## src/rtl/coeff_unpack_stream.sv

```systemverilog
// coeff_unpack_stream: streaming bit-unpacker for Dilithium packed polynomials.
// Accepts W-bit LSB-first packed words. Emits LANES coefficients per beat, each mapped into [0,Q).
// Each polynomial is framed by start and last_o. Both sides use valid/ready handshakes.
// Optional feature macro: DECODE_RANGE_CHECK_EN adds the sticky range_err output.
module coeff_unpack_stream #(
  parameter int W       = 64,
  parameter int LANES   = 4,
  parameter int COEFF_W = 23,
  parameter int N       = 256,
  parameter int Q       = 8380417
) (
  input  logic                     clk,
  input  logic                     rst_n,
  input  logic                     start,
  input  logic [2:0]               sec_lvl,
  input  logic [2:0]               encode_mode,
  output logic                     busy,
  output logic                     cfg_err,
  input  logic                     valid_i,
  output logic                     ready_i,
  input  logic [W-1:0]             di,
  output logic [LANES*COEFF_W-1:0] samples,
  output logic                     valid_o,
  output logic                     last_o,
  input  logic                     ready_o
`ifdef DECODE_RANGE_CHECK_EN
  ,
  output logic                     range_err
`endif
);

  localparam int BUF_W  = W + LANES * 20;
  localparam int FILL_W = $clog2(BUF_W + 1);
  localparam int BEATS  = N / LANES;
  localparam int BEAT_W = $clog2(BEATS + 1);
  localparam int WORD_W = $clog2((N * 20) / W + 1);
  localparam logic [31:0] Q_U = Q;

  localparam logic [2:0] MODE_T0 = 3'd0;
  localparam logic [2:0] MODE_T1 = 3'd1;
  localparam logic [2:0] MODE_S1 = 3'd2;
  localparam logic [2:0] MODE_S2 = 3'd3;
  localparam logic [2:0] MODE_W1 = 3'd4;
  localparam logic [2:0] MODE_Z  = 3'd5;

  typedef enum logic [0:0] {ST_IDLE = 1'b0, ST_RUN = 1'b1} state_t;

  typedef struct packed {
    logic        ok;
    logic [4:0]  bw;
    logic [19:0] centre;
  } cfg_t;

  // Field width and centre for a {sec_lvl, mode} pair; ok=0 marks unsupported combinations
  function automatic cfg_t cfg_lookup(input logic [2:0] lvl, input logic [2:0] mode);
    cfg_t c;
    c.ok     = 1'b0;
    c.bw     = 5'd0;
    c.centre = 20'd0;
    if ((lvl == 3'd2) || (lvl == 3'd3) || (lvl == 3'd5)) begin
      c.ok = 1'b1;
      case (mode)
        MODE_T0: begin c.bw = 5'd13; c.centre = 20'd4096; end
        MODE_T1: begin c.bw = 5'd10; c.centre = 20'd0; end
        MODE_S1, MODE_S2: begin
          if (lvl == 3'd3) begin c.bw = 5'd4; c.centre = 20'd4; end
          else begin c.bw = 5'd3; c.centre = 20'd2; end
        end
        MODE_W1: begin
          if (lvl == 3'd2) c.bw = 5'd6;
          else c.bw = 5'd4;
        end
        MODE_Z: begin
          if (lvl == 3'd2) begin c.bw = 5'd18; c.centre = 20'd131072; end
          else begin c.bw = 5'd20; c.centre = 20'd524288; end
        end
        default: c.ok = 1'b0;
      endcase
    end else begin
      c.ok = 1'b0;
    end
    return c;
  endfunction

  // Map a raw field into [0,Q): shifted for T1, raw for W1, centred (C - x mod Q) otherwise
  function automatic logic [COEFF_W-1:0] map_field(input logic [19:0] x, input logic [2:0] mode,
                                                   input logic [19:0] centre);
    logic [31:0] xv, cv, v;
    xv = {12'd0, x};
    cv = {12'd0, centre};
    case (mode)
      MODE_T1: v = xv << 13;
      MODE_W1: v = xv;
      default: v = (xv > cv) ? (Q_U + cv - xv) : (cv - xv);
    endcase
    return v[COEFF_W-1:0];
  endfunction

`ifdef DECODE_RANGE_CHECK_EN
  // Field outside the legal encoding: S1/S2 above 2*eta, Z mapping outside (-gamma1, gamma1]
  function automatic logic field_bad(input logic [19:0] x, input logic [2:0] mode, input logic [19:0] centre);
    logic [20:0] xv, lim;
    logic        r;
    xv  = {1'b0, x};
    lim = {centre, 1'b0};
    case (mode)
      MODE_S1, MODE_S2: r = (xv > lim);
      MODE_Z:           r = (xv >= lim);
      default:          r = 1'b0;
    endcase
    return r;
  endfunction
`endif

  state_t                   state_r, state_next;
  logic [2:0]               mode_r;
  logic [4:0]               bw_r;
  logic [19:0]              centre_r;
  logic [BUF_W-1:0]         buf_r;
  logic [FILL_W-1:0]        fill_r;
  logic [WORD_W-1:0]        words_r;
  logic [BEAT_W-1:0]        beats_r;

  cfg_t                     cfg_s;
  logic [FILL_W-1:0]        ext_bits_s;
  logic [WORD_W-1:0]        words_total_s;
  logic                     accept_s, extract_s, done_s;
  logic [LANES*COEFF_W-1:0] lanes_s;
  logic [BUF_W-1:0]         buf_next_s;
  logic [FILL_W-1:0]        fill_next_s;
`ifdef DECODE_RANGE_CHECK_EN
  logic                     range_hit_s;
`endif

  assign cfg_s         = cfg_lookup(sec_lvl, encode_mode);
  assign ext_bits_s    = FILL_W'(LANES * int'(bw_r));
  assign words_total_s = WORD_W'((N * int'(bw_r)) / W);
  assign busy          = (state_r == ST_RUN);
  // Only registered state feeds ready_i, so downstream ready_o never reaches it combinationally
  assign ready_i       = busy && (words_r < words_total_s) && ((int'(fill_r) + W) <= BUF_W);
  assign accept_s      = valid_i && ready_i;
  assign extract_s     = busy && (bw_r != 5'd0) && (fill_r >= ext_bits_s) &&
                         (int'(beats_r) < BEATS) && (!valid_o || ready_o);
  assign done_s        = valid_o && ready_o && last_o;

  // Slice the low LANES fields out of the accumulator and map each one
  always_comb begin
    logic [19:0] mask, x;
    lanes_s = '0;
    mask    = (20'd1 << bw_r) - 20'd1;
    x       = 20'd0;
`ifdef DECODE_RANGE_CHECK_EN
    range_hit_s = 1'b0;
`endif
    for (int k = 0; k < LANES; k++) begin
      x = 20'(buf_r >> (k * int'(bw_r))) & mask;
      lanes_s[k*COEFF_W +: COEFF_W] = map_field(x, mode_r, centre_r);
`ifdef DECODE_RANGE_CHECK_EN
      range_hit_s = range_hit_s | field_bad(x, mode_r, centre_r);
`endif
    end
  end

  // Accumulator update: drop the extracted bits, then append an accepted word above what remains
  always_comb begin
    logic [BUF_W-1:0]  shifted;
    logic [FILL_W-1:0] fill_after;
    shifted    = extract_s ? (buf_r >> ext_bits_s) : buf_r;
    fill_after = extract_s ? (fill_r - ext_bits_s) : fill_r;
    if (accept_s) begin
      buf_next_s  = shifted | (BUF_W'(di) << fill_after);
      fill_next_s = fill_after + FILL_W'(W);
    end else begin
      buf_next_s  = shifted;
      fill_next_s = fill_after;
    end
  end

  // Next state: start a polynomial on a supported start, finish on the last output handshake
  always_comb begin
    state_next = state_r;
    case (state_r)
      ST_IDLE: begin
        if (start && cfg_s.ok) state_next = ST_RUN;
        else state_next = ST_IDLE;
      end
      ST_RUN: begin
        if (done_s) state_next = ST_IDLE;
        else state_next = ST_RUN;
      end
      default: state_next = ST_IDLE;
    endcase
  end

  // State register
  always_ff @(posedge clk or negedge rst_n) begin
    if (!rst_n) state_r <= ST_IDLE;
    else state_r <= state_next;
  end

  // Configuration latch, accumulator and word/beat counters
  always_ff @(posedge clk or negedge rst_n) begin
    if (!rst_n) begin
      mode_r   <= 3'd0;
      bw_r     <= 5'd0;
      centre_r <= 20'd0;
      buf_r    <= '0;
      fill_r   <= '0;
      words_r  <= '0;
      beats_r  <= '0;
      cfg_err  <= 1'b0;
    end else begin
      cfg_err <= (state_r == ST_IDLE) && start && !cfg_s.ok;
      if ((state_r == ST_IDLE) || done_s) begin
        if ((state_r == ST_IDLE) && start && cfg_s.ok) begin
          mode_r   <= encode_mode;
          bw_r     <= cfg_s.bw;
          centre_r <= cfg_s.centre;
        end else begin
          mode_r   <= mode_r;
        end
        buf_r   <= '0;
        fill_r  <= '0;
        words_r <= '0;
        beats_r <= '0;
      end else begin
        buf_r  <= buf_next_s;
        fill_r <= fill_next_s;
        if (accept_s) words_r <= words_r + WORD_W'(1);
        else words_r <= words_r;
        if (extract_s) beats_r <= beats_r + BEAT_W'(1);
        else beats_r <= beats_r;
      end
    end
  end

  // One-deep output register; contents hold while valid_o is stalled by ready_o
  always_ff @(posedge clk or negedge rst_n) begin
    if (!rst_n) begin
      samples <= '0;
      valid_o <= 1'b0;
      last_o  <= 1'b0;
    end else if (extract_s) begin
      samples <= lanes_s;
      valid_o <= 1'b1;
      last_o  <= (int'(beats_r) == (BEATS - 1));
    end else if (ready_o) begin
      valid_o <= 1'b0;
      last_o  <= 1'b0;
    end else begin
      valid_o <= valid_o;
    end
  end

`ifdef DECODE_RANGE_CHECK_EN
  // Sticky per-polynomial flag for out-of-range encoded fields
  always_ff @(posedge clk or negedge rst_n) begin
    if (!rst_n) range_err <= 1'b0;
    else if ((state_r == ST_IDLE) && start && cfg_s.ok) range_err <= 1'b0;
    else if (extract_s && range_hit_s) range_err <= 1'b1;
    else range_err <= range_err;
  end
`endif

endmodule

```

## config.mk

```make
export PLATFORM = asap7
export DESIGN_NAME = coeff_unpack_stream
export DESIGN_NICKNAME = d
export VERILOG_FILES = /design/src/rtl/coeff_unpack_stream.sv
export SDC_FILE = /design/constraint.sdc
export NUM_CORES = 2
export LEC_CHECK = 0
export ABC_AREA = 1
export BUFFER_PORTS_ARGS = -buffer_cell BUFx2_ASAP7_75t_R
export CORE_MARGIN = 2
export CORE_UTILIZATION = 28
export CORNER = TC
export CTS_CLUSTER_DIAMETER = 5
export DETAILED_ROUTE_END_ITERATION = 8
export HOLD_SLACK_MARGIN = 2.0
export PLACE_DENSITY = 0.51
export SETUP_SLACK_MARGIN = 15.0
export SYNTH_ARGS = -nofsm -noshare
export SYNTH_HDL_FRONTEND = slang
export SYNTH_SLANG_ARGS = --single-unit
```

## constraint.sdc

```tcl
# times in ps, capacitances in fF
create_clock -name clk -period 2610 [get_ports clk]
set_input_delay 522 -clock clk [delete_from_list [all_inputs] [get_ports clk]]
set_output_delay 522 -clock clk [all_outputs]
set_load 5 [all_outputs]
```

## asap7_excerpts/config.mk

```make
# From asap7/config.mk (excerpt)
# The design's config.mk overrides what is set with ?=.
export DONT_USE_CELLS          = *x1p*_ASAP7* *xp*_ASAP7*
export DONT_USE_CELLS          += SDF* ICG*
export PLACE_DENSITY ?= 0.60
export MIN_ROUTING_LAYER       ?= M2
export MIN_CLK_ROUTING_LAYER   ?= M4
export MAX_ROUTING_LAYER       ?= M7
```

## asap7_excerpts/tech.lef

```lef
# From asap7/lef/asap7_tech_1x_201209.lef (excerpt)
LAYER M2
  TYPE ROUTING ;
  DIRECTION HORIZONTAL ;
  WIDTH 0.018 ;
  PITCH 0.045 0.036 ;
END M2
LAYER M3
  TYPE ROUTING ;
  DIRECTION VERTICAL ;
  PITCH 0.036 ;
  WIDTH 0.018 ;
END M3
LAYER M4
  TYPE ROUTING ;
  DIRECTION HORIZONTAL ;
  PITCH 0.048 ;
  WIDTH 0.024 ;
END M4
LAYER M5
  TYPE ROUTING ;
  DIRECTION VERTICAL ;
  PITCH 0.048 ;
  WIDTH 0.024 ;
END M5
LAYER M6
  TYPE ROUTING ;
  DIRECTION HORIZONTAL ;
  PITCH 0.064 ;
  WIDTH 0.032 ;
END M6
LAYER M7
  TYPE ROUTING ;
  DIRECTION VERTICAL ;
  PITCH 0.064 ;
  WIDTH 0.032 ;
  TYPE ROUTING ;
  DIRECTION VERTICAL ;
END M7
# From asap7/lef/asap7sc7p5t_28_R_1x_220121a.lef (excerpt)
SITE asap7sc7p5t
  CLASS CORE ;
  SIZE 0.054 BY 0.270 ;
END asap7sc7p5t
```

## asap7_excerpts/setRC.tcl

```tcl
# From asap7/setRC.tcl (excerpt)
# Resistance in kohm and capacitance in fF, per um of wire. Final timing uses extracted values instead.
set_layer_rc -layer M2 -resistance 4.62311E-02 -capacitance 1.84542E-01
set_layer_rc -layer M3 -resistance 3.63251E-02 -capacitance 1.53955E-01
set_layer_rc -layer M4 -resistance 2.03083E-02 -capacitance 1.89434E-01
set_layer_rc -layer M5 -resistance 1.93005E-02 -capacitance 1.71593E-01
set_layer_rc -layer M6 -resistance 1.18619E-02 -capacitance 1.76146E-01
set_layer_rc -layer M7 -resistance 1.25311E-02 -capacitance 1.47030E-01
set_wire_rc -signal -resistance 3.23151E-02 -capacitance 1.73323E-01
set_wire_rc -clock -resistance 5.13971E-02 -capacitance 1.44549E-01
```

## asap7_excerpts/cells.lib

```liberty
/* Excerpt of the cell library that the flow read, with its values unchanged. Cells: for some kinds
   of gate, the type with the most total area after synthesis. It also covers part of the worst
   setup path after layout. Delay tables are given for some arcs of that path, cut to the rows and
   columns near its slews and loads. Where several tables fit an arc's edges, the slowest sets its
   delay; tables that set no delay on this path are left out. Units and nominal conditions, the same
   in each file, are given once. Other cells, attributes and tables are omitted. */
/* asap7/lib/NLDM/asap7sc7p5t_AO_RVT_TT_nldm_211120.lib.gz */
library (asap7sc7p5t_AO_RVT_TT_nldm_211120) {
  delay_model : table_lookup;
  capacitive_load_unit (1,ff);
  leakage_power_unit : "1pW";
  time_unit : "1ps";
  voltage_unit : "1V";
  nom_temperature : 25;
  nom_voltage : 0.7;
  operating_conditions (PVT_0P7V_25C) {
    process : 1;
    temperature : 25;
    voltage : 0.7;
  }
  lu_table_template (delay_template_7x7_x1) {
    variable_1 : input_net_transition;
    variable_2 : total_output_net_capacitance;
  }
  cell (AO21x1_ASAP7_75t_R) {
    area : 0.08748;
    leakage_power () {
      value : 121.333;
    }
    pin (Y) {
      direction : output;
      function : "(A1 * A2) + (B)";
    }
    pin (A1) {
      direction : input;
      capacitance : 0.556025;
    }
    pin (A2) {
      direction : input;
      capacitance : 0.57002;
    }
    pin (B) {
      direction : input;
      capacitance : 0.570737;
    }
  }
  cell (AOI21x1_ASAP7_75t_R) {
    area : 0.11664;
    pin (Y) {
      direction : output;
      function : "(!A1 * !B) + (!A2 * !B)";
      timing () {
        related_pin : "B";
        timing_sense : negative_unate;
        timing_type : combinational;
        when : "(A1 * !A2)";
        cell_fall (delay_template_7x7_x1) {
          index_1 ("160, 320");
          index_2 ("1.44, 2.88");
          values ( \
            "31.4873, 41.7535", \
            "41.7719, 55.6859" \
          );
        }
      }
    }
    pin (A1) {
      direction : input;
      capacitance : 1.11252;
    }
    pin (A2) {
      direction : input;
      capacitance : 0.963289;
    }
    pin (B) {
      direction : input;
      capacitance : 1.13437;
    }
  }
}
/* asap7/lib/NLDM/asap7sc7p5t_INVBUF_RVT_TT_nldm_220122.lib.gz */
library (asap7sc7p5t_INVBUF_RVT_TT_nldm_211120) {
  lu_table_template (delay_template_7x7_x1) {
    variable_1 : input_net_transition;
    variable_2 : total_output_net_capacitance;
  }
  cell (BUFx3_ASAP7_75t_R) {
    area : 0.08748;
    pin (Y) {
      direction : output;
      function : "A";
      timing () {
        related_pin : "A";
        timing_sense : positive_unate;
        timing_type : combinational;
        cell_fall (delay_template_7x7_x1) {
          index_1 ("10, 20, 40");
          index_2 ("11.52, 23.04, 46.08");
          values ( \
            "30.9962, 43.6936, 68.7655", \
            "34.4761, 47.1618, 72.2073", \
            "41.1153, 53.6814, 78.6843" \
          );
        }
      }
    }
    pin (A) {
      direction : input;
      capacitance : 0.62959;
    }
  }
}
/* asap7/lib/NLDM/asap7sc7p5t_OA_RVT_TT_nldm_211120.lib.gz */
library (asap7sc7p5t_OA_RVT_TT_nldm_211120) {
  lu_table_template (delay_template_7x7_x1) {
    variable_1 : input_net_transition;
    variable_2 : total_output_net_capacitance;
  }
  cell (OAI21x1_ASAP7_75t_R) {
    area : 0.11664;
    pin (Y) {
      direction : output;
      function : "(!A1 * !A2) + (!B)";
      timing () {
        related_pin : "A1";
        timing_sense : negative_unate;
        timing_type : combinational;
        cell_rise (delay_template_7x7_x1) {
          index_1 ("40, 80");
          index_2 ("0.72, 1.44");
          values ( \
            "19.4931, 23.4895", \
            "25.6414, 30.8957" \
          );
        }
      }
    }
    pin (A1) {
      direction : input;
      capacitance : 1.1124;
    }
    pin (A2) {
      direction : input;
      capacitance : 0.952497;
    }
    pin (B) {
      direction : input;
      capacitance : 1.25069;
    }
  }
}
/* asap7/lib/NLDM/asap7sc7p5t_SEQ_RVT_TT_nldm_220123.lib */
library (asap7sc7p5t_SEQ_RVT_TT_nldm_220123) {
  cell (DFFASRHQNx1_ASAP7_75t_R) {
    area : 0.37908;
    leakage_power () {
      value : 288.555;
    }
    pin (QN) {
      direction : output;
      function : "IQN";
    }
    pin (CLK) {
      direction : input;
      capacitance : 0.462899;
    }
    pin (D) {
      direction : input;
      capacitance : 0.561679;
    }
    pin (RESETN) {
      direction : input;
      capacitance : 0.73979;
    }
    pin (SETN) {
      direction : input;
      capacitance : 1.07945;
    }
    ff (IQN,IQNN) {
      clear : "!SETN";
      clocked_on : "CLK";
      next_state : "!D";
      preset : "!RESETN";
    }
  }
}
/* asap7/lib/NLDM/asap7sc7p5t_SIMPLE_RVT_TT_nldm_211120.lib.gz */
library (asap7sc7p5t_SIMPLE_RVT_TT_nldm_211120) {
  lu_table_template (delay_template_7x7_x1) {
    variable_1 : input_net_transition;
    variable_2 : total_output_net_capacitance;
  }
  cell (NAND2x1_ASAP7_75t_R) {
    area : 0.08748;
    pin (Y) {
      direction : output;
      function : "(!A) + (!B)";
      timing () {
        related_pin : "A";
        timing_sense : negative_unate;
        timing_type : combinational;
        cell_fall (delay_template_7x7_x1) {
          index_1 ("80, 160, 320");
          index_2 ("2.88, 5.76, 11.52");
          values ( \
            "27.1652, 38.1793, 56.6533", \
            "34.4201, 48.9438, 71.4605", \
            "42.0332, 62.3251, 92.2146" \
          );
        }
      }
    }
    pin (A) {
      direction : input;
      capacitance : 0.990183;
    }
    pin (B) {
      direction : input;
      capacitance : 0.990331;
    }
  }
  cell (NOR2x1_ASAP7_75t_R) {
    area : 0.08748;
    leakage_power () {
      value : 82.0628;
    }
    pin (Y) {
      direction : output;
      function : "(!A * !B)";
      timing () {
        related_pin : "B";
        timing_sense : negative_unate;
        timing_type : combinational;
        cell_rise (delay_template_7x7_x1) {
          index_1 ("10, 20, 40");
          index_2 ("0.72, 1.44");
          values ( \
            "9.71345, 12.7294", \
            "12.2779, 15.8252", \
            "15.6756, 20.4139" \
          );
        }
      }
    }
    pin (A) {
      direction : input;
      capacitance : 1.00136;
    }
    pin (B) {
      direction : input;
      capacitance : 1.01718;
    }
  }
  cell (XNOR2x2_ASAP7_75t_R) {
    area : 0.16038;
    pin (Y) {
      direction : output;
      function : "(A * B) + (!A * !B)";
      timing () {
        related_pin : "B";
        timing_sense : positive_unate;
        timing_type : combinational;
        when : "A";
        cell_rise (delay_template_7x7_x1) {
          index_1 ("40, 80");
          index_2 ("11.52, 23.04, 46.08");
          values ( \
            "55.1543, 78.1709, 123.862", \
            "63.5779, 86.7565, 132.376" \
          );
        }
      }
    }
    pin (A) {
      direction : input;
      capacitance : 0.972655;
    }
    pin (B) {
      direction : input;
      capacitance : 0.940348;
    }
  }
}
```

# ---- After elaboration in Yosys (flattened, before gate mapping)
# Cells that the tools add are included.
dict set report classes {
  muxes 32
  n_reduce_logical 27
  n_eq_ne 11
  n_mul 1
  bitwise_logic 6
  shifts 6
  n_addsub 15
  magnitude_cmp 8
  div 0
}
# operator n
set ops {}
lappend ops {{$mux W144} 3}
lappend ops {{$pmux W23 S2} 4}
lappend ops {{$or A144 B144 Y144} 1}
lappend ops {{$shl A64 B8 Y144} 1}
lappend ops {{$shr A144 B5 Y20} 1}
lappend ops {{$shr A144 B6 Y20} 1}
lappend ops {{$shr A144 B7 Y144} 1}
lappend ops {{$shr A144 B7 Y20} 1}
lappend ops {{$mux W23} 6}
lappend ops {{$sub A23 B20 Y23} 4}
lappend ops {{$sub A20 B20 Y21} 4}
lappend ops {{$and A20 B20 Y20} 4}
lappend ops {{$gt A20 B20 Y1} 4}
lappend ops {{$pmux W20 S3} 1}
lappend ops {{$mux W7} 4}
lappend ops {{$mux W25} 1}
lappend ops {{$pmux W5 S5} 1}
lappend ops {{$mux W8} 3}
lappend ops {{$add A23 B20 Y23 const A} 1}
lappend ops {{$shl A1 B5 Y20 const A} 1}
lappend ops {{$sub A20 B1 Y20 const B} 1}
lappend ops {{$add A7 B1 Y7 const B} 2}
lappend ops {{$logic_and A1 B1 Y1} 13}
lappend ops {{$eq A3 B2 Y1 const B} 4}
lappend ops {{other kinds (23)} 39}
dict set report word_totals {
  register_bits 290
  out_inout_bits 97
  elab_cells 118
  latch_bits 0
  ramBits 0
  mem_bits_ro 0
  inputBits 75
  memories 0
}

# ---- Longest topological paths before layout
dict set report depth {
  depth_word 10
  mapped_depth 32
  mapped_depth_nobuf 25
}

# ---- Worst setup path after synthesis
# OpenSTA, ideal clock, no wires.
dict set report synth_path {
  kind {input to register}
  startpoint {in ready_o}
  endpoint {reg buf_r[92]}
  t_arrival_ps 915.9
  required_time_ps 2581.5
  setup_ps 28.5
  path_slack_ps 1665.7
  cell_stages 17
  path_buffers 4
  cell_sequence {NOR2x1 -> INVx1 -> AND4x1 -> NAND2x1 -> BUFx2 -> AO21x1 -> BUFx2 -> INVx1 -> BUFx2 -> BUFx2 -> AND2x2 -> AO21x1 -> NOR2x1 -> AO21x1 -> OR3x1 -> OA211x2 -> AOI21x1}
}
dict set report synth_via {
  elab_chain_cells 7
  word_cells_on_any_way 11
  cone_classes {1 x shift; 4 x mux; 1 x bitwise; 5 x reduce/logical}
}
# item line_no
set synth_rtl {}
lappend synth_rtl {{start, declared} 25} ;# input logic ready_o
lappend synth_rtl {{$logic_or A1 B1 Y1} 143} ;# (int'(beats_r) < BEATS) && (!valid_o || ready_o);
lappend synth_rtl {{$logic_and A1 B1 Y1} 143}
lappend synth_rtl {{$mux W8} 169} ;# fill_after = extract_s ? (fill_r - ext_bits_s) : fill_r;
lappend synth_rtl {{$shl A64 B8 Y144} 171} ;# buf_next_s = shifted | (BUF_W'(di) << fill_after);
lappend synth_rtl {{$or A144 B144 Y144} 171}
lappend synth_rtl {{$mux W144} 170} ;# if (accept_s) begin
lappend synth_rtl {{$mux W144 *} 214} ;# if ((state_r == ST_IDLE) || done_s) begin
lappend synth_rtl {{end signal, assigned} 227} ;# buf_r <= buf_next_s;
lappend synth_rtl {{end, declared} 119} ;# logic [BUF_W-1:0] buf_r;
# Mark *: on every way between the ends. The rest lies on a longest branch, timed or not.
# A chain may end at the register's enable or synchronous reset.

# ---- Final worst setup path
dict set report layout_path {
  startpoint {reg bw_r[1]}
  endpoint {reg samples[75]}
}
dict set report layout_via {
  elab_chain_cells 6
  word_cells_on_any_way 16
  cone_classes {3 x add/sub; 1 x mul; 2 x order compare; 2 x shift; 2 x mux; 1 x bitwise; 5 x reduce/logical}
}
# item line_no
set layout_rtl {}
lappend layout_rtl {{start, declared} 117} ;# logic [4:0] bw_r;
lappend layout_rtl {{start signal, assigned} 217} ;# bw_r <= cfg_s.bw;
lappend layout_rtl {{$mul A2 B5 Y7 or $shl A1 B5 Y20 (tied branches)} {156, 150}}
lappend layout_rtl {{$shr A144 B7 Y20 or $sub A20 B1 Y20 (tied branches)} {156, 150}}
lappend layout_rtl {{$and A20 B20 Y20} 156} ;# x = 20'(buf_r >> (k * int'(bw_r))) & mask;
lappend layout_rtl {{$sub A23 B20 Y23 (tied with other cells)} 94} ;# default: v = (xv > cv) ? (Q_U + cv - xv) : (cv - xv);
lappend layout_rtl {{$mux W23} 94}
lappend layout_rtl {{$pmux W23 S2} 91} ;# case (mode)
lappend layout_rtl {{end signal, assigned} 244} ;# samples <= lanes_s;
lappend layout_rtl {{end, declared} 22} ;# output logic [LANES*COEFF_W-1:0] samples,
# Parallel ways exist; a longest one is shown, timed or not.

# ---- Use of the excerpt's cells after synthesis
# cell n total_area_um2
set synth_cells_by_type {}
lappend synth_cells_by_type {DFFASRHQNx1 273 103.489}
lappend synth_cells_by_type {NOR2x1 1128 98.677}
lappend synth_cells_by_type {AO21x1 965 84.418}
lappend synth_cells_by_type {AOI21x1 562 65.552}
lappend synth_cells_by_type {OAI21x1 490 57.154}
lappend synth_cells_by_type {NAND2x1 578 50.563}
lappend synth_cells_by_type {BUFx3 70 6.124}
lappend synth_cells_by_type {XNOR2x2 12 1.925}
lappend synth_cells_by_type {{other types (39)} 2565 225.246}
lappend synth_cells_by_type {{all cells} 6643 693.148}

# ---- Cell delays on the worst setup path of the routed design
# Extracted parasitics: loads include the wires, and delays are computed at the effective capacitance, not at the whole load.
dict set report layout_path_start {
  kind {register to register}
  launch_clk_at_ps 98.7
}
# cell arc edge_in_out input_wire_delay_ps input_slew_ps fanout output_load_fF arc_delay_ps out_arrival_ps
set layout_path_arcs {}
lappend layout_path_arcs {DFFASRHQNx1 {CLK to QN} {rise to fall} 0.0 10.2 1 0.72 54.1 152.8}
lappend layout_path_arcs {BUFx3 {A to Y} {fall to fall} 0.1 20.7 20 25.30 40.8 193.6}
lappend layout_path_arcs {NOR2x1 {A to Y} {fall to rise} 3.4 71.4 14 19.61 95.8 292.8}
lappend layout_path_arcs {INVx1 {A to Y} {rise to fall} 13.1 191.0 7 6.65 72.0 377.9}
lappend layout_path_arcs {NAND2x1 {B to Y} {fall to rise} 1.3 88.9 2 2.04 36.2 415.5}
lappend layout_path_arcs {XNOR2x2 {B to Y} {rise to rise} 0.2 40.7 30 37.81 96.3 512.0}
lappend layout_path_arcs {BUFx6f {A to Y} {rise to rise} 19.9 196.1 77 91.93 69.2 601.1}
lappend layout_path_arcs {AOI21x1 {B to Y} {rise to fall} 73.3 264.7 2 2.46 47.0 721.4}
lappend layout_path_arcs {NOR2x1 {A to Y} {fall to rise} 0.3 59.8 1 1.04 20.7 742.4}
lappend layout_path_arcs {OAI21x1 {A2 to Y} {rise to fall} 0.0 23.2 1 1.10 12.9 755.3}
lappend layout_path_arcs {NOR2x1 {B to Y} {fall to rise} 0.1 37.2 1 1.17 18.0 773.4}
lappend layout_path_arcs {OAI21x1 {A1 to Y} {rise to fall} 0.0 21.7 2 6.45 26.3 799.8}
lappend layout_path_arcs {NAND2x1 {A to Y} {fall to rise} 4.4 82.0 6 7.58 65.2 869.3}
lappend layout_path_arcs {NAND2x1 {A to Y} {rise to fall} 1.7 87.2 3 4.16 32.4 903.4}
lappend layout_path_arcs {NOR3x1 {C to Y} {fall to rise} 0.7 41.5 3 4.11 33.5 937.7}
lappend layout_path_arcs {AOI21x1 {A2 to Y} {rise to fall} 0.3 47.8 4 4.76 28.9 966.9}
lappend layout_path_arcs {OAI21x1 {A2 to Y} {fall to rise} 0.2 43.9 24 27.48 120.0 1087.0}
lappend layout_path_arcs {NOR3x1 {A to Y} {rise to fall} 6.9 257.6 2 2.48 56.3 1150.3}
lappend layout_path_arcs {OAI21x1 {A1 to Y} {fall to rise} 0.2 63.0 1 1.02 25.0 1175.6}
lappend layout_path_arcs {NAND2x1 {B to Y} {rise to fall} 0.0 28.1 1 1.00 12.6 1188.2}
lappend layout_path_arcs {OAI21x1 {A2 to Y} {fall to rise} 0.0 39.0 1 0.65 17.2 1205.4}
dict set report layout_capture {
  t_arrival_ps 1205.5
  required_time_ps 2680.7
  path_slack_ps 1475.2
}

==> summary.md <==
| Metric | Value |
|---|---|
| Row count | `about 180` |
| Worst-path cell chain | `BUFx3 > NOR2x1 > INVx1 > NAND2x1 > XNOR2x2 > BUFx6f > AOI21x1 > NOR2x1 > OAI21x1 > NOR2x1 > OAI21x1 > NAND2x1 > NAND2x1 > NOR3x1 > AOI21x1 > OAI21x1 > NOR3x1 > OAI21x1 > NAND2x1 > OAI21x1` |
| Top achievable clock speed | `about 0.88 GHz` |
| Longest Clk Path Bufs | `3` |
| Vias in the first global route | `51700` |
| Die height | `~54 µm` |
| Final hold violation count | `0` |
| CP arrival | `between 1000 and 1500 ps` |
| Detailed-route wire length per cell | `~3.8 µm` |
| Share of flip-flops with an asynchronous set or reset after synthesis | `1.00` |
| Required time of the critical path | `2681 ps` |
| Critical Path Start Type | `register` |
| Number of warnings reported in the yosys synthesis log | `1` |
| Post-synthesis cell type count | `47` |
| Top cell types by occurrence after synthesis | `NOR2x1_ASAP7_75t_R (1128), AO21x1_ASAP7_75t_R (965), INVx1_ASAP7_75t_R (649)` |
| Core area | `0.00245 mm²` |
| DRT Pass-1 Iters | `6` |
| Setup slack of the critical path after layout | `about 1500 ps` |
| Worst-path clk slew | `a little over 10 ps` |
| Top post-synthesis cells by area | `DFFASRHQNx1_ASAP7_75t_R (15%), NOR2x1_ASAP7_75t_R (14%), AO21x1_ASAP7_75t_R (12%), AOI21x1_ASAP7_75t_R (9.5%), OAI21x1_ASAP7_75t_R (8.2%)` |
| Pin count of the biggest net entering global routing | `about 130` |
| Max-Cap Viols | `0` |
| Netlist Area Pre-Place | `693 µm²` |
| DP Worst Slack | `between 1000 and 1500 ps` |
| Total Routed Length | `between 20000 and 30000 µm` |
| Vias per std cell | `roughly 8.6` |
| Weighted congestion at the end of routability-driven global placement | `between 0.6 and 0.7` |
| Global-route wire length before repair | `37400 µm` |
| Slowest stage cell on the critical path | `OAI21x1_ASAP7_75t_R` |
| Tightest slew margin relative to the limit | `-0.0174` |
| Total of endpoints with negative setup slack in the final report | `0` |
| Htree depth | `3` |
| Initial DRC count | `~1400` |
| Post-synthesis sequential element count | `around 270` |
| Share of the yosys chip area belonging to registers | `0.149` |
| Global-route usage over all layers | `0.109` |
| Instance count of the mapped netlist | `6643` |
| Clk root buf | `BUFx16f_ASAP7_75t_R` |
| Fraction of final layout cells with drive strength greater than 1 | `0.192` |
| Most Frequent Cell on Critical Path | `OAI21x1_ASAP7_75t_R` |
| Kind of path behind the tightest hold check | `register to register` |
| Port Buf Inserts | `171` |
| DP HPWL | `roughly 21000 µm` |
| Worst skew pair latency | `~100 ps` |
| DRC violations left | `0` |
| Hold Buf Count CTS | `0` |
| Antenna diode count | `0` |
| TNS Setup | `0 ps` |
| Min Clock Period, post-route | `around 1100 ps` |
| Kind of end point of the critical path | `register` |
| Smallest hold slack | `between 50 and 60 ps` |
| Cts bufs inserted | `66` |
| Fraction of synthesized cell area taken by the top area cell type | `0.149` |
| DIE AREA | `0.00289 mm²` |
| CTS sink count | `273` |
| Share of the cycle needed by the critical path after routing | `0.435` |
| Top-count cell post-synth | `NOR2x1_ASAP7_75t_R` |
| Layout area overhead | `6.58%` |
| Remaining Overflow, GRT | `0` |
| Clock tree from TritonCTS | `built` |
| Slowest cell delay on critical path | `around 120 ps` |
| Setup Fix Bufs, Post-CTS | `0` |
| RSZ-0062 raised after global routing | `false` |
| Initial core utilization | `0.282` |
| Path type of the worst setup path | `register to register` |
| Slew Viols, Final | `8` |
| Antenna viol nets, final | `0` |
| Per-instance average area after synthesis | `0.104 µm²` |
| Final clock skew | `roughly 13 ps` |
| Boundary pin count | `172` |
| Net total in the final layout | `roughly 7000` |
| Most area-hungry cell type in the Yosys netlist | `DFFASRHQNx1_ASAP7_75t_R` |
| Vias post-DR | `around 63000` |
| Count of cells resized by post-cts repair | `0` |
| Run status | `complete, but fails checks` |
| Violated checks | `slew limit` |
| Horiz. Die Dim | `53.8 µm` |
| Transition at the pin with the smallest max-transition slack | `around 330 ps` |
| Crit path max fanout | `77` |
| Most used flip-flop cell after synthesis | `DFFASRHQNx1_ASAP7_75t_R` |
[final timing paths]
path / from / to / slack [ps] / cells past startpoint
max in group asynchronous: rst_n / buf_r[127]$_DFF_PN0_ / 1789 / 5
min in group asynchronous: rst_n / samples[80]$_DFFE_PN0P_ / 431 / 1
worst max register to register: bw_r[1]$_DFFE_PN0P_ / samples[75]$_DFFE_PN0P_ / 1475 / 20
worst max-delay path: bw_r[1]$_DFFE_PN0P_ / samples[75]$_DFFE_PN0P_ / 1475 / 20
worst min register to register: samples[28]$_DFFE_PN0P_ / samples[28]$_DFFE_PN0P_ / 59 / 1
worst min-delay path: samples[28]$_DFFE_PN0P_ / samples[28]$_DFFE_PN0P_ / 59 / 1
[sequential cells by signal, indices dropped and copies added (netlist names)]
name / count
valid_o: 1
words_r: 7
centre_r: 5
busy: 1
samples: 92
fill_r: 6
bw_r: 5
cfg_err: 1
mode_r: 3
buf_r: 144
beats_r: 7
last_o: 1
[critical path: cells and delay by family (launching register included)]
kind | cells | cell delay (ps)
AND/OR/NAND/NOR | 9 | 371
AO/OA/AOI/OAI | 7 | 277
buffers and inverters | 3 | 182
XOR/XNOR | 1 | 96
flip-flops | 1 | 54
[cell families (layout without fill, tap and decap cells)]
kind of cell	count (synthesis)	after routing	synth area share
compound gates	2610	2610	0.407
simple gates	2534	2534	0.329
buf+inv	1156	1043	0.0987
flops	273	273	0.149
xor+xnor	60	60	0.0139
fa+ha+maj	9	9	0.00255
other cells	1	273	0.0000631
[metal layers]
metal / up-vias / track usage / wire, µm
M1: 22143 / - / -
M2: 34954 / 0.252 / 10200
M3: 4929 / 0.202 / 12200
M4: 464 / 0.0546 / 4030
M5: 16 / 0.0255 / 1010
M6: 2 / 0 / 9
M7: - / 0 / 2
[per-stage QoR]
step | instance area (µm²) | utilization | std cells
2_1_floorplan | 705 | - | 6915
3_3_place_gp | 701 | 0.286 | 7135
3_5_place_dp | 701 | 0.286 | 7135
4_1_cts | 737 | 0.300 | 7256
5_1_grt | 739 | 0.301 | 7260
6_report | 739 | 0.301 | 7260
[cell type report]
cell class,instances,area (µm²)
multi-input combinational,5213,521
timing repair buffer,260,23.1
inverter,662,29.5
tie,273,11.9
tap,458,13.4
clock buffer,87,31.1
sequential,273,103
clock inverter,34,4.99
fill,11921,1720
[placed cells by master, fill, tap and decap left out, types with 12 or more instances in the layout]
cell type and n:
AO221x1_ASAP7_75t_R 73, NAND2x1_ASAP7_75t_R 578, OR2x2_ASAP7_75t_R 15, TIEHIx1_ASAP7_75t_R 273
BUFx6f_ASAP7_75t_R 19, INVx4_ASAP7_75t_R 15, INVx1_ASAP7_75t_R 639, AND3x1_ASAP7_75t_R 127
AO21x1_ASAP7_75t_R 962, NOR3x1_ASAP7_75t_R 25, OAI21x1_ASAP7_75t_R 490, AOI221x1_ASAP7_75t_R 19
AO32x1_ASAP7_75t_R 49, INVx2_ASAP7_75t_R 13, AOI22x1_ASAP7_75t_R 61, AOI211x1_ASAP7_75t_R 14
DFFASRHQNx1_ASAP7_75t_R 273, OR3x1_ASAP7_75t_R 51, BUFx3_ASAP7_75t_R 64, NOR2x1_ASAP7_75t_R 1128
BUFx24_ASAP7_75t_R 63, XOR2x2_ASAP7_75t_R 48, OA21x2_ASAP7_75t_R 231, XNOR2x2_ASAP7_75t_R 12
INVx3_ASAP7_75t_R 13, AO22x1_ASAP7_75t_R 76, OA211x2_ASAP7_75t_R 19, AOI21x1_ASAP7_75t_R 562
OAI22x1_ASAP7_75t_R 23, OA22x2_ASAP7_75t_R 25, BUFx2_ASAP7_75t_R 180, NAND3x1_ASAP7_75t_R 47
AND2x2_ASAP7_75t_R 540
Power is left out: the tool's default activity adds up to more than one toggle a clock period on the data nets, which glitch-free logic cannot reach.
